===== config.mk =====
export PLATFORM = ihp-sg13g2
export DESIGN_NAME = dice_roller_mux
export DESIGN_NICKNAME = d
export VERILOG_FILES = /design/src/rtl/dice_roller_pkg.sv /design/src/rtl/dice_roller_mux_bin2bcd_seq.sv /design/src/rtl/dice_roller_mux.sv
export SDC_FILE = /design/constraint.sdc
export NUM_CORES = 1
export LEC_CHECK = 0
export ABC_AREA = 1
export BUFFER_PORTS_ARGS = -buffer_cell sg13g2_buf_2
export CAP_MARGIN = 20
export CORE_ASPECT_RATIO = 0.75
export CORE_UTILIZATION = 52
export DETAILED_ROUTE_END_ITERATION = 10
export GPL_TIMING_DRIVEN = 0
export PLACE_DENSITY = 0.73
export SETUP_SLACK_MARGIN = 0.1
export SLEW_MARGIN = 20
export SYNTH_ARGS = -nofsm -noshare
export SYNTH_HDL_FRONTEND = slang
export SYNTH_HIERARCHICAL = 1
export SYNTH_SLANG_ARGS = --single-unit

===== constraint.sdc =====
create_clock -name clk -period 1.4 [get_ports clk]
set_input_delay 0.21 -clock clk [delete_from_list [all_inputs] [get_ports clk]]
set_output_delay 0.21 -clock clk [all_outputs]
set_load 0.02 [all_outputs]

===== src/rtl/dice_roller_pkg.sv =====
// Shared types and helpers for the dice roller: FSM states, seven-segment table,
// die side-count width and result-width function.
package dice_roller_pkg;

    localparam int SIDE_W = 7;

    typedef enum logic [1:0] {
        SHOW = 2'd0,
        SPIN = 2'd1,
        SUM  = 2'd2,
        CONV = 2'd3
    } state_e;

    // Active-high {g..a} patterns for digits 0-9.
    localparam logic [6:0] SEG7_TABLE [10] = '{
        7'h3f, 7'h06, 7'h5b, 7'h4f, 7'h66,
        7'h6d, 7'h7d, 7'h07, 7'h7f, 7'h6f
    };

    function automatic int sum_w(input int max_dice);
        return $clog2(max_dice * 100 + 1);
    endfunction

    function automatic logic [6:0] seg7(input logic [3:0] d);
        if (d < 4'd10) return SEG7_TABLE[d];
        return 7'h00;
    endfunction

endpackage


===== src/rtl/dice_roller_mux_bin2bcd_seq.sv =====
// Sequential shift-add-3 binary-to-BCD converter; one input bit per clock, so the
// final BCD value is presented on bcd_o in the cycle done_o is high.
module bin2bcd_seq
    import dice_roller_pkg::*;
#(
    parameter int BIN_W = 7,
    parameter int NDIG  = 3
) (
    input  logic              clk,
    input  logic              rst_n,
    input  logic              start_i,
    input  logic [BIN_W-1:0]  bin_i,
    output logic              done_o,
    output logic [4*NDIG-1:0] bcd_o
);

    localparam int CW = $clog2(BIN_W + 1);

    logic [BIN_W-1:0]  bin_q;
    logic [4*NDIG-1:0] bcd_q;
    logic [CW-1:0]     cnt_q;
    logic [4*NDIG-1:0] adj;
    logic [4*NDIG-1:0] step_bcd;

    always_comb begin
        adj = bcd_q;
        for (int d = 0; d < NDIG; d++) begin
            if (adj[4*d +: 4] >= 4'd5) adj[4*d +: 4] = adj[4*d +: 4] + 4'd3;
        end
        step_bcd = (4*NDIG)'({adj, bin_q[BIN_W-1]});
    end

    assign bcd_o  = step_bcd;
    assign done_o = (cnt_q == CW'(1));

    always_ff @(posedge clk or negedge rst_n) begin
        if (!rst_n) begin
            bin_q <= '0;
            bcd_q <= '0;
            cnt_q <= '0;
        end else if (start_i) begin
            bin_q <= bin_i;
            bcd_q <= '0;
            cnt_q <= CW'(BIN_W);
        end else if (cnt_q != '0) begin
            bin_q <= bin_q << 1;
            bcd_q <= step_bcd;
            cnt_q <= cnt_q - CW'(1);
        end
    end

endmodule


===== src/rtl/dice_roller_mux.sv =====
// Multi-button dice roller with scanned N-digit BCD display; hold time sets the roll.
// Build macro DICE_ROLLER_MULTI_EN adds the ndice port for several dice per roll.
//  state | meaning
//  SHOW  | idle, display scanning, waits for any die button
//  SPIN  | odometer counters step while the chosen button stays high
//  SUM   | adds one die value (cnt+1) per cycle
//  CONV  | binary-to-BCD conversion of the sum, then result update
module dice_roller_mux
    import dice_roller_pkg::*;
#(
    parameter int                     NBTN     = 7,
    parameter logic [SIDE_W*NBTN-1:0] SIDES    = {7'd100, 7'd20, 7'd12, 7'd10, 7'd8, 7'd6, 7'd4},
    parameter int                     NDIGITS  = 3,
    parameter int                     SCAN_DIV = 16,
    parameter int                     MAX_DICE = 4
) (
    input  logic                 clk,
    input  logic                 rst_n,
    input  logic [NBTN-1:0]      btn,
`ifdef DICE_ROLLER_MULTI_EN
    input  logic [2:0]           ndice,
`endif
    input  logic                 seg_pol,
    input  logic                 com_pol,
    output logic [7:0]           seg,
    output logic [NDIGITS-1:0]   com,
    output logic                 busy,
    output logic [4*NDIGITS-1:0] result_bcd,
    output logic                 result_valid
);

`ifdef DICE_ROLLER_MULTI_EN
    localparam int         MAXD  = MAX_DICE;
    localparam logic [2:0] MAXD3 = 3'(MAX_DICE);
`else
    // Single die only; MAX_DICE is accepted but has no effect in this build.
    localparam int MAXD = (MAX_DICE > 0) ? 1 : 1;
`endif
    localparam int SUM_W  = sum_w(MAXD);
    localparam int IDX_W  = (NBTN > 1) ? $clog2(NBTN) : 1;
    localparam int K_W    = (MAXD > 1) ? $clog2(MAXD) : 1;
    localparam int SCAN_W = (NDIGITS > 1) ? $clog2(NDIGITS) : 1;
    localparam int DIV_W  = $clog2(SCAN_DIV + 1);

    function automatic int max_side();
        int m = 0;
        for (int i = 0; i < NBTN; i++) begin
            if (int'(SIDES[SIDE_W*i +: SIDE_W]) > m) m = int'(SIDES[SIDE_W*i +: SIDE_W]);
        end
        return m;
    endfunction

    if (MAXD * max_side() > 10**NDIGITS - 1) begin : g_range_err
        $error("dice_roller_mux: largest possible sum does not fit in NDIGITS digits");
    end

    state_e                      state_q, state_d;
    logic [IDX_W-1:0]            idx_q, idx_d;
    logic [SIDE_W-1:0]           side_q, side_d;
    logic [2:0]                  n_q, n_d;
    logic [MAXD-1:0][SIDE_W-1:0] cnt_q, cnt_d;
    logic [K_W-1:0]              k_q, k_d;
    logic [SUM_W-1:0]            acc_q, acc_d;
    logic [4*NDIGITS-1:0]        result_q, result_d;
    logic                        valid_q, valid_d;
    logic [SCAN_W-1:0]           scan_q, scan_d;
    logic [DIV_W-1:0]            div_q, div_d;

    logic [IDX_W-1:0]            low_idx;
    logic [2:0]                  n_sel;
    logic                        carry;
    logic                        conv_start;
    logic                        conv_done;
    logic [4*NDIGITS-1:0]        conv_bcd;

    always_comb begin
        low_idx = '0;
        for (int i = NBTN - 1; i >= 0; i--) begin
            if (btn[i]) low_idx = IDX_W'(i);
        end
    end

    always_comb begin
`ifdef DICE_ROLLER_MULTI_EN
        if (ndice == 3'd0)      n_sel = 3'd1;
        else if (ndice > MAXD3) n_sel = MAXD3;
        else                    n_sel = ndice;
`else
        n_sel = 3'd1;
`endif
    end

    always_comb begin
        state_d    = state_q;
        idx_d      = idx_q;
        side_d     = side_q;
        n_d        = n_q;
        cnt_d      = cnt_q;
        k_d        = k_q;
        acc_d      = acc_q;
        result_d   = result_q;
        valid_d    = 1'b0;
        conv_start = 1'b0;
        carry      = 1'b1;
        case (state_q)
            SHOW: begin
                if (|btn) begin
                    state_d = SPIN;
                    idx_d   = low_idx;
                    side_d  = SIDES[SIDE_W*int'(low_idx) +: SIDE_W];
                    n_d     = n_sel;
                    for (int k = 0; k < MAXD; k++) cnt_d[k] = side_d - 7'd1;
                end
            end
            SPIN: begin
                if (btn[idx_q]) begin
                    // Odometer: a die advances only when every lower die wraps this cycle.
                    for (int k = 0; k < MAXD; k++) begin
                        if (carry) cnt_d[k] = (cnt_q[k] == '0) ? side_q - 7'd1 : cnt_q[k] - 7'd1;
                        carry = carry & (cnt_q[k] == '0);
                    end
                end else begin
                    state_d = SUM;
                    k_d     = '0;
                    acc_d   = '0;
                end
            end
            SUM: begin
                acc_d = acc_q + SUM_W'(cnt_q[k_q]) + SUM_W'(1);
                if (3'(k_q) == n_q - 3'd1) begin
                    state_d    = CONV;
                    conv_start = 1'b1;
                end else begin
                    k_d = k_q + K_W'(1);
                end
            end
            CONV: begin
                if (conv_done) begin
                    state_d  = SHOW;
                    result_d = conv_bcd;
                    valid_d  = 1'b1;
                end
            end
            default: state_d = SHOW;
        endcase
    end

    always_comb begin
        div_d  = div_q;
        scan_d = scan_q;
        if (state_q == SHOW) begin
            if (div_q == DIV_W'(SCAN_DIV - 1)) begin
                div_d  = '0;
                scan_d = (scan_q == SCAN_W'(NDIGITS - 1)) ? '0 : scan_q + SCAN_W'(1);
            end else begin
                div_d = div_q + DIV_W'(1);
            end
        end
    end

    always_ff @(posedge clk or negedge rst_n) begin
        if (!rst_n) begin
            state_q  <= SHOW;
            idx_q    <= '0;
            side_q   <= '0;
            n_q      <= 3'd1;
            cnt_q    <= '0;
            k_q      <= '0;
            acc_q    <= '0;
            result_q <= (4*NDIGITS)'(1);
            valid_q  <= 1'b0;
            scan_q   <= '0;
            div_q    <= '0;
        end else begin
            state_q  <= state_d;
            idx_q    <= idx_d;
            side_q   <= side_d;
            n_q      <= n_d;
            cnt_q    <= cnt_d;
            k_q      <= k_d;
            acc_q    <= acc_d;
            result_q <= result_d;
            valid_q  <= valid_d;
            scan_q   <= scan_d;
            div_q    <= div_d;
        end
    end

    bin2bcd_seq #(
        .BIN_W (SUM_W),
        .NDIG  (NDIGITS)
    ) u_bin2bcd (
        .clk     (clk),
        .rst_n   (rst_n),
        .start_i (conv_start),
        .bin_i   (acc_d),
        .done_o  (conv_done),
        .bcd_o   (conv_bcd)
    );

    logic [NDIGITS-1:0] blank;
    logic [NDIGITS-1:0] onehot;
    logic [7:0]         pattern;
    logic               higher_zero;

    // Leading-zero suppression: digit 0 is never blanked.
    always_comb begin
        blank       = '0;
        higher_zero = 1'b1;
        for (int j = NDIGITS - 1; j >= 1; j--) begin
            higher_zero = higher_zero & (result_q[4*j +: 4] == 4'd0);
            blank[j]    = higher_zero;
        end
        onehot  = '0;
        pattern = '0;
        if (state_q == SHOW && !blank[scan_q]) begin
            onehot[scan_q] = 1'b1;
            pattern        = {1'b0, seg7(result_q[4*int'(scan_q) +: 4])};
        end
    end

    assign seg          = seg_pol ? pattern : ~pattern;
    assign com          = com_pol ? onehot : ~onehot;
    assign busy         = (state_q != SHOW);
    assign result_bcd   = result_q;
    assign result_valid = valid_q;

endmodule

==> results of run 1 <==
synthesized netlist by cell type (all sizes together):
cell	count
and2	2
buf	6
and3	2
nand2	112
nand3b	3
xnor2	23
nand3	20
nor2b	7
nor4	2
a21o	2
nor2	35
a221oi	1
nor3	3
o21ai	46
a21oi	32
mux2	11
inv	72
a22oi	11
nand2b	4
dfrbpq	67
xor2	6
power by group through the flow:
stage	clock network [W]	registers, W	logic, W
after floorplan	0	0.00403	0.00214
after global placement	0	0.00404	0.00288
after detailed placement	0	0.00406	0.00301
after CTS	0.00146	0.00405	0.00327
after global routing	0.00155	0.00414	0.00398
final	0.00144	0.00408	0.00360
how the worst max path moves through the flow:
stage                                    end        from  slack, ns  cells after the start
final                                 seg[3]   scan_q[1]      -0.28                     10
after global routing                  seg[3]   scan_q[1]      -0.41                     10
after CTS                             seg[3]   scan_q[1]      -0.25                     10
after detailed placement  u_bin2bcd/bcd_q[4]  state_q[1]      -0.33                     11
after global placement    u_bin2bcd/bin_q[0]  state_q[0]      -0.12                      8
after floorplan                       seg[3]   scan_q[0]       0.13                      8
routing by layer:
layer   GRT usage, %  vias to the layer above  part of all wire, %
Metal1             -                     1785                    -
Metal2          17.5                     1521                   51
Metal3          13.5                       51                   48
Metal4         0.126                        0                  1.8
Metal5             0                        -                    0
layout by cell type, fill, tap and decap left out, types with 3 or more instances in the layout:
cell type	netlist	final
nand3b_1	3	3
buf_2	2	45
inv_1	66	68
dfrbpq_1	67	60
a21oi_2	2	5
xor2_1	6	6
nor2_1	32	22
buf_1	3	50
o21ai_1	46	46
buf_4	0	4
nand2_1	111	95
buf_8	1	17
nand3_1	20	20
inv_4	3	7
nor2_2	3	13
nor2b_1	7	5
a22oi_1	11	11
mux2_1	11	11
dfrbpq_2	0	7
nand2_2	1	17
nand2b_1	4	4
a21oi_1	30	27
xnor2_1	23	23
inv_2	3	10
cells by family after synthesis:
family | count (synthesis)
AND/OR/NAND/NOR | 190
AO/OA/AOI/OAI | 92
buffers and inverters | 78
flip-flops | 67
XOR/XNOR | 29
multiplexers | 11
worst max-delay path: stages, from the launching register on:
cell,delay [ns]
dfrbpq_2,0.21
nor2b_2,0.11
nand2_1,0.04
nand3_1,0.14
buf_2,0.14
nor2_2,0.06
nand2b_1,0.09
nand3_1,0.08
nand2_1,0.06
xnor2_1,0.09
buf_2,0.12
state kept, by name, summed over array words and instances, names as in the netlist, 5 cells and up:
register         flops
result_bcd          12
u_bin2bcd/bcd_q     12
acc_q                7
cnt_q                7
u_bin2bcd/bin_q      7
div_q                5
side_q               5
area by class of cell:
type	count	area (sq um)	share of cell area [%]
Inverter	72	448	5.49
Sequential cell	67	3290	40.4
Multi-Input combinational cell	322	3120	38.2
Clock buffer	17	392	4.80
Clock inverter	13	70.8	0.867
Timing Repair Buffer	93	775	9.49
Buffer	6	63.5	0.778
metrics by stage:
| step | total power [W] | hold slack [ns] | TNS (ns) | util (%) |
|---|---|---|---|---|
| 2_1_floorplan | 0.00618 | 0.255 | 0 | - |
| 3_3_place_gp | 0.00692 | 0.264 | -0.996 | 57.1 |
| 3_5_place_dp | 0.00707 | 0.268 | -4.67 | 58.0 |
| 4_1_cts | 0.00878 | 0.141 | -2.12 | 63.6 |
| 5_1_grt | 0.00967 | 0.157 | -3.46 | 65.9 |
| 6_report | 0.00911 | 0.152 | -2.29 | 65.9 |
what timing repair did:
action | CTS | global route
gates cloned | 0 | 0
setup buffers | 17 | 26
gates resized for setup | 33 | 31
endpoints found under the setup margin | 55 | 41
pin swaps | 10 | 17
hold buffers | 0 | 0
==> impl_metrics.ini, run 1 <==
[placed_design]
post_dp_cell_area_sq_mm = 0.00719
place_inst = 517
hpwl_um = 9130
io_buffers = 35
gp_congestion = 0.494
dp_slack_ns = -0.326

[yosys]
synth_compound_area_share_pct = 13.0
synth_cell_types = 29
synthTopCellsByArea = dfrbpq_1, nand2_1, o21ai_1, inv_1, xnor2_1
synth-seq-cells = 67
synth_xor_area_share_pct = 6.23
netlist_area_sq_mm = 0.00676
postSynthAreaPerCell_sq_um = 14.5
synthSimpleGateAreaFrac_pct = 22.2
synth_top_area_share_pct = 48.6
yosys_warnings = 4
seq_area_frac_synth_pct = 48.6
syn_nets = 478
yosysTopAreaCell = dfrbpq_1
synth_comb_area_leader = simple AND/OR/NAND/NOR gates
syn_inst = 467
synth.area.mux_share_pct = 2.95

[routing]
wl_metal2_um = 6380
wl_metal4_um = 231
finalWirelength_um = 12600
drc = 0
drtIter0Drc = 212
dr_wl_metal3_um = 6020
routedWlPerCell_um = 21.4
firstDrtPassIters = 4
vias_per_cell = 5.69
vias = 3357
ant_nets = 0

[setup_path]
timing.rr.start = cnt_q[1]
r2r_setup_slack_ns = 0.13
critPathLaunchType = register
crit_required_ns = 1.19
worst-path-max-fanout = 5
ff2ff_path_depth = 8
worstSetupPathType = register to primary output
critPathArrivalTime_ns = 1.47
rr_endpoint = cnt_q[2]
end_kind = primary output

[final_layout]
area_growth_pct = 20.8
layout.cells.non_filler = 590
drive_above_1_share_pct = 21.7
fin_area_sq_mm = 0.00816
fillers = 616
diodes = 0
nets = 590

[floorplan]
die_h_um = 134
ios = 36
start_util_pct = 54.6
taps = 0
dieWidth_um = 167
dieArea_sq_mm = 0.0223
core_area_sq_mm = 0.0124
rows = 25

[clock_network]
clock_sinks = 67
clk_latency_ns = 0.33
path_clk_slew_ns = 0.03
clockRootBuffer = buf_4
cts_tree = built
cts_buffer_depth = 2
htree_levels = 4
numCtsBuffers = 17

[status]
status = finished, violations left
failed_checks = fanout limit, setup timing

[pwr]
sw_frac_of_total_pct = 33.9
p_sw_w = 0.00309
power.leakage_nw = 316
p_clk_share_pct = 15.8
cellInternalPower_w = 0.00602
seq_power_share_pct = 44.7
power_density_mw_per_mm2 = 1120
p_comb_share_pct = 39.5
max-vdd-ir-drop_mv = 20.9

[min_path]
min_path_cells = 5
holdPathEnd = side_q[5]
min_path_type = input pin to register
hold_start = btn[6]

[sta]
setup-violations-final = 10
drv_slew = 0
max_slew.worst_pin.slew_ns = 0.242
grt_setup_unrepaired = true
finalHoldViolations = 0
finalCritPeriodShare_pct = 120
finClkSkew_ns = 0.00529
min_period_ns = 1.68
slew_headroom_pct = 90.3
fin_ws_ns = -0.279
fmax_ghz = 0.596
drv_fanout = 1

[global_route]
grt_pass1_vias = 3340
antenna_found_initial = 0
grt_usage_pct = 7.66
grt_max_degree = 17
grt-ovfl-total = 0
grt_pass1_wl_um = 19500

[job]
cap_viol_max_count = 0
No activity file was read; power rests on OpenSTA's default activity.
==> inputs of run 2 (changes only) <==
--- a/config.mk
+++ b/config.mk
@@ -17,5 +17,4 @@
 export SLEW_MARGIN = 20
 export SYNTH_ARGS = -nofsm -noshare
 export SYNTH_HDL_FRONTEND = slang
-export SYNTH_HIERARCHICAL = 1
 export SYNTH_SLANG_ARGS = --single-unit
==> impl_metrics.ini, run 2 <==
[yosys]
netlist_area_sq_mm = 0.00675
synth_top_area_share_pct = 48.6
yosysMostFrequentCell = nand2_1
synth_commonest_cells = nand2_1, dfrbpq_1, inv_1
synthFlopType = dfrbpq_1
postSynthAreaPerCell_sq_um = 14.6
yosys_warnings = 1
seq_area_frac_synth_pct = 48.6
syn_inst = 463
synth_cell_types = 32
synthTopCellsByArea = dfrbpq_1, nand2_1, o21ai_1, inv_1, nor2_1
yosysTopAreaCell = dfrbpq_1
syn_nets = 474
synth-seq-cells = 67

[setup_path]
crit_slowest_cell = dfrbpq_2
worst-path-max-fanout = 5
path_cells = inv_2, nor2_2, inv_2, nor2_2, a221oi_1, inv_2, nor2_2, buf_1, buf_1, o21ai_1, nand2_1, xnor2_1, buf_2
critPathLaunchType = register
critPathArrivalTime_ns = 1.65
r2r_setup_slack_ns = 0.11
crit_required_ns = 1.19
end_kind = primary output
worstSetupPathType = register to primary output
path_buf_inv = 6
max_stage_delay_ns = 0.22
cp_top_family = buffers and inverters

[floorplan]
start_util_pct = 54.5
taps = 0
core_area_sq_mm = 0.0124
dieArea_sq_mm = 0.0223
dieWidth_um = 167
rows = 25
die_h_um = 134
ios = 36

[routing]
vias = 3677
routedWlPerCell_um = 22.7
drtIter0Drc = 301
vias_per_cell = 5.86
firstDrtPassIters = 4
finalWirelength_um = 14200
ant_nets = 0
drc = 0

[final_layout]
nets = 628
final_util_pct = 69.5
final_cell_mix = buf_1, nand2_1, inv_1, dfrbpq_1, buf_2
area_growth_pct = 27.5
layout_commonest_cell = buf_1
drive_above_1_share_pct = 26.3
fillers = 567
diodes = 0

[pwr]
power_density_mw_per_mm2 = 1140
max-vdd-ir-drop_mv = 15.5
power.leakage_nw = 299

[sta]
finalHoldViolations = 0
min_period_ns = 1.86
drv_slew = 0
setup-violations-final = 10
fin_ws_ns = -0.464
finClkSkew_ns = 0.00946
slew_headroom_pct = 90.5
fmax_ghz = 0.537
grt_setup_unrepaired = true
max_slew.worst_pin.slew_ns = 0.238
drv_fanout = 1
finalCritPeriodShare_pct = 133
holdWs_ns = 0.100

[global_route]
grt_pass1_vias = 3477
grt-ovfl-total = 0
grt_pass1_wl_um = 20600
grt_usage_pct = 8.06
grt_max_degree = 17
antenna_found_initial = 0

[clock_network]
clk_latency_ns = 0.33
cts_buffer_depth = 2
clock_sinks = 67
numCtsBuffers = 17
clockRootBuffer = buf_4
htree_levels = 4
path_clk_slew_ns = 0.03
cts_tree = built

[job]
cap_viol_max_count = 0

[placed_design]
gp_congestion = 0.488
io_buffers = 35
hpwl_um = 9370
dp_slack_ns = -0.313

[status]
failed_checks = fanout limit, setup timing
status = finished, violations left

[min_path]
min_path_type = input pin to register
-- run 2: what timing repair did --
action                     4_1_cts  5_1_grt
setup buffers                   28       55
setup endpoints to repair       41       44
gates resized for setup         35       57
hold buffers                     0        0
pin swaps                       17       38
-- run 2: cells by family after synthesis --
kind of cell / Yosys count / share of synthesized area, %
xor gates and xnor gates: 25 / 5.37
DFF: 67 / 48.6
AOI/OAI and AO/OA: 100 / 14.5
buffers and inverters: 75 / 7.36
and+or+nand+nor: 190 / 22.5
muxes: 6 / 1.61
-- run 2: cell type report --
class	instances	area (sq um)	share of cell area, %
sequential	67	3310	38.4
multi-input combinational	321	3120	36.2
timing repair buffer	135	1170	13.5
inverter	69	448	5.20
clock buffer	17	392	4.55
buffer	6	109	1.26
clock inverter	13	70.8	0.822
-- run 2: worst reg2reg max path, stage by stage (launching register included) --
cell and delay [ns]:
dfrbpq_2 0.20, inv_2 0.05, nand3_1 0.06, nor2_2 0.06
nand2_2 0.04, nand2_2 0.05, o21ai_1 0.13, nand3_1 0.16
buf_1 0.11, buf_2 0.09, nor2_2 0.06, inv_2 0.04
a21oi_2 0.06, a21o_1 0.08
-- run 2: power by group --
group	total, W	internal, W	switching (W)
sequential	0.00407	0.00370	0.000374
clock	0.00143	0.000887	0.000541
combinational	0.00430	0.00184	0.00246
total	0.00980	0.00642	0.00338
-- run 2: through the flow --
step	cell area, sq um	std cells	power [W]	TNS (ns)
final	8610	628	0.00980	-3.58
after global routing	8610	628	0.0104	-4.69
after CTS	7970	573	0.00893	-2.47
after detailed placement	7190	515	0.00717	-4.22
after global placement	7070	498	0.00700	-0.152
after floorplan	6750	463	0.00625	0
-- run 2: path summary, 6_finish.rpt --
check,from,to,cells after the start
max reg2reg,cnt_q[2],cnt_q[3],13
max in group asynchronous,rst_n,idx_q[1],5
min,btn[6],idx_q[1],3
min in group asynchronous,rst_n,cnt_q[6],3
max,scan_q[1],seg[0],13
min reg2reg,div_q[0],div_q[0],1
-- run 2: metal layers --
metal	track usage [%]	up-vias	share of wire [%]	routed length (um)
Metal5	0	-	0.29	41
Metal4	0.0632	3	5.0	708
Metal3	13.7	133	43	6190
Metal2	19.2	1666	51	7300
Metal1	-	1875	-	-
==> inputs of run 3 (changes only) <==
--- a/config.mk
+++ b/config.mk
@@ -6,13 +6,13 @@
 export NUM_CORES = 1
 export LEC_CHECK = 0
 export ABC_AREA = 1
-export BUFFER_PORTS_ARGS = -buffer_cell sg13g2_buf_2
 export CAP_MARGIN = 20
 export CORE_ASPECT_RATIO = 0.75
 export CORE_UTILIZATION = 52
 export DETAILED_ROUTE_END_ITERATION = 10
+export DONT_BUFFER_PORTS = 1
 export GPL_TIMING_DRIVEN = 0
-export PLACE_DENSITY = 0.73
+export PLACE_DENSITY = 0.7
 export SETUP_SLACK_MARGIN = 0.1
 export SLEW_MARGIN = 20
 export SYNTH_ARGS = -nofsm -noshare
==> impl_metrics.ini, run 3 (same netlist as run 2, synthesis figures left out) <==
[status]
status = finished, violations left
failed_checks = hold timing, fanout limit, setup timing

[sta]
holdWs_ns = -0.0117
grt_setup_unrepaired = true
max_slew.worst_pin.slew_ns = 0.482
setup-violations-final = 10
slew_headroom_pct = 80.8
finClkSkew_ns = 0.00498
drv_fanout = 2
finalCritPeriodShare_pct = 125
fin_ws_ns = -0.346
fmax_ghz = 0.573
finalHoldViolations = 15
min_period_ns = 1.75
drv_slew = 0
finalSetupTns_ns = -3.01

[routing]
vias = 3407
vias_per_cell = 6.00
ant_nets = 0
drtIter0Drc = 232
drc = 0
finalWirelength_um = 13300
firstDrtPassIters = 4
routedWlPerCell_um = 23.4

[placed_design]
gp_congestion = 0.483
io_buffers = 0
dp_slack_ns = -0.351
place_inst = 469
hpwl_um = 8430

[setup_path]
max_stage_delay_ns = 0.22
cp_top_family = simple AND/OR/NAND/NOR gates
path_buf_inv = 2
path_depth = 9
critPathArrivalTime_ns = 1.54
crit_required_ns = 1.19
end_kind = primary output
path_common_cell = nor2_2
path_cells = nor2_2, a221oi_1, inv_2, buf_1, nor2_2, nand2b_1, nand3_1, nand2_1, xnor2_1
crit_slowest_cell = dfrbpq_2
r2r_setup_slack_ns = 0.05
worst-path-max-fanout = 6
worstSetupPathType = register to primary output
critPathLaunchType = register
ff2ff_path_depth = 12

[final_layout]
layout_commonest_cell = nand2_1
final_cell_mix = nand2_1, inv_1, buf_1, dfrbpq_1, o21ai_1
layout.cells.non_filler = 568
drive_above_1_share_pct = 22.7
area_growth_pct = 19.8
nets = 568
diodes = 0

[global_route]
grt_pass1_vias = 3205
antenna_found_initial = 0
grtUsagemetal4_pct = 0.126
grt_max_degree = 67
grt_pass1_wl_um = 19800
busiest_layer = Metal2
grt-ovfl-total = 0
grt.metal3_usage_pct = 12.7
grt_usage_pct = 7.69
metal2_usage_pct = 18.7

[clock_network]
clock_sinks = 67
clockRootBuffer = buf_4
numCtsBuffers = 17
clk_latency_ns = 0.33
cts_tree = built
cts_buffer_depth = 2
htree_levels = 4
path_clk_slew_ns = 0.03

[min_path]
min_path_type = input pin to async pin

[job]
cap_viol_max_count = 0

[floorplan]
dieWidth_um = 167
dieArea_sq_mm = 0.0223
die_h_um = 134
ios = 36
core_area_sq_mm = 0.0124
start_util_pct = 54.5
rows = 25
taps = 0

[pwr]
power.leakage_nw = 323
power_density_mw_per_mm2 = 1150
max-vdd-ir-drop_mv = 15.7
==> run 3: power breakdown <==
part	switching [W]	total, W	internal [W]
Sequential	0.000466	0.00416	0.00370
Combinational	0.00220	0.00372	0.00152
Clock	0.000561	0.00145	0.000888
==> run 3: worst register-to-register path, stage by stage, from the launching register on <==
cell	delay, ns
dfrbpq_2	0.21
inv_4	0.04
nand3_1	0.05
nor2_2	0.06
nand2_2	0.04
nand2_2	0.05
o21ai_1	0.15
nand3_1	0.18
nor3_2	0.15
buf_2	0.12
buf_1	0.07
nor2_1	0.04
a22oi_1	0.07
==> run 3: stage by stage <==
stage | total power, W | utilization [%] | instance area (sq um) | hold slack (ns)
floorplan | 0.00625 | - | 6750 | 0.255
global placement | 0.00678 | 54.5 | 6750 | 0.264
detailed placement | 0.00692 | 54.9 | 6800 | 0.270
CTS | 0.00870 | 61.0 | 7560 | 0.00989
global route | 0.00988 | 65.3 | 8090 | 0.00342
finish | 0.00933 | 65.3 | 8090 | -0.0117
==> run 3: worst paths after layout <==
check                          start                 end
setup reg to reg            cnt_q[0]            cnt_q[4]
hold / removal                 rst_n  u_bin2bcd.bin_q[6]
hold reg to reg             div_q[0]            div_q[0]
max in group asynchronous      rst_n       result_bcd[7]
setup / recovery           scan_q[1]              seg[3]
min in group clk              btn[1]            idx_q[1]
==> run 3: what timing repair did <==
item,4_1_cts,5_1_grt
setup buffers,21,44
endpoints found under the setup margin,41,45
resized for setup,39,47
endpoints found under the hold margin,3,7
pin swaps,18,34
hold buffers,2,2
==> run 3: metal layers <==
layer | vias up | routed length (um)
Metal3 | 83 | 5980
Metal5 | - | 0
Metal1 | 1754 | -
Metal4 | 0 | 440
Metal2 | 1570 | 6860
==> run 3: cell type report <==
type                       instances  area [sq um]
fill                             614          4290
sequential                        67          3310
multi-input combinational        321          3120
timing repair buffer              75           659
inverter                          69           441
clock buffer                      17           392
buffer                             6          98.0
clock inverter                    13          70.8
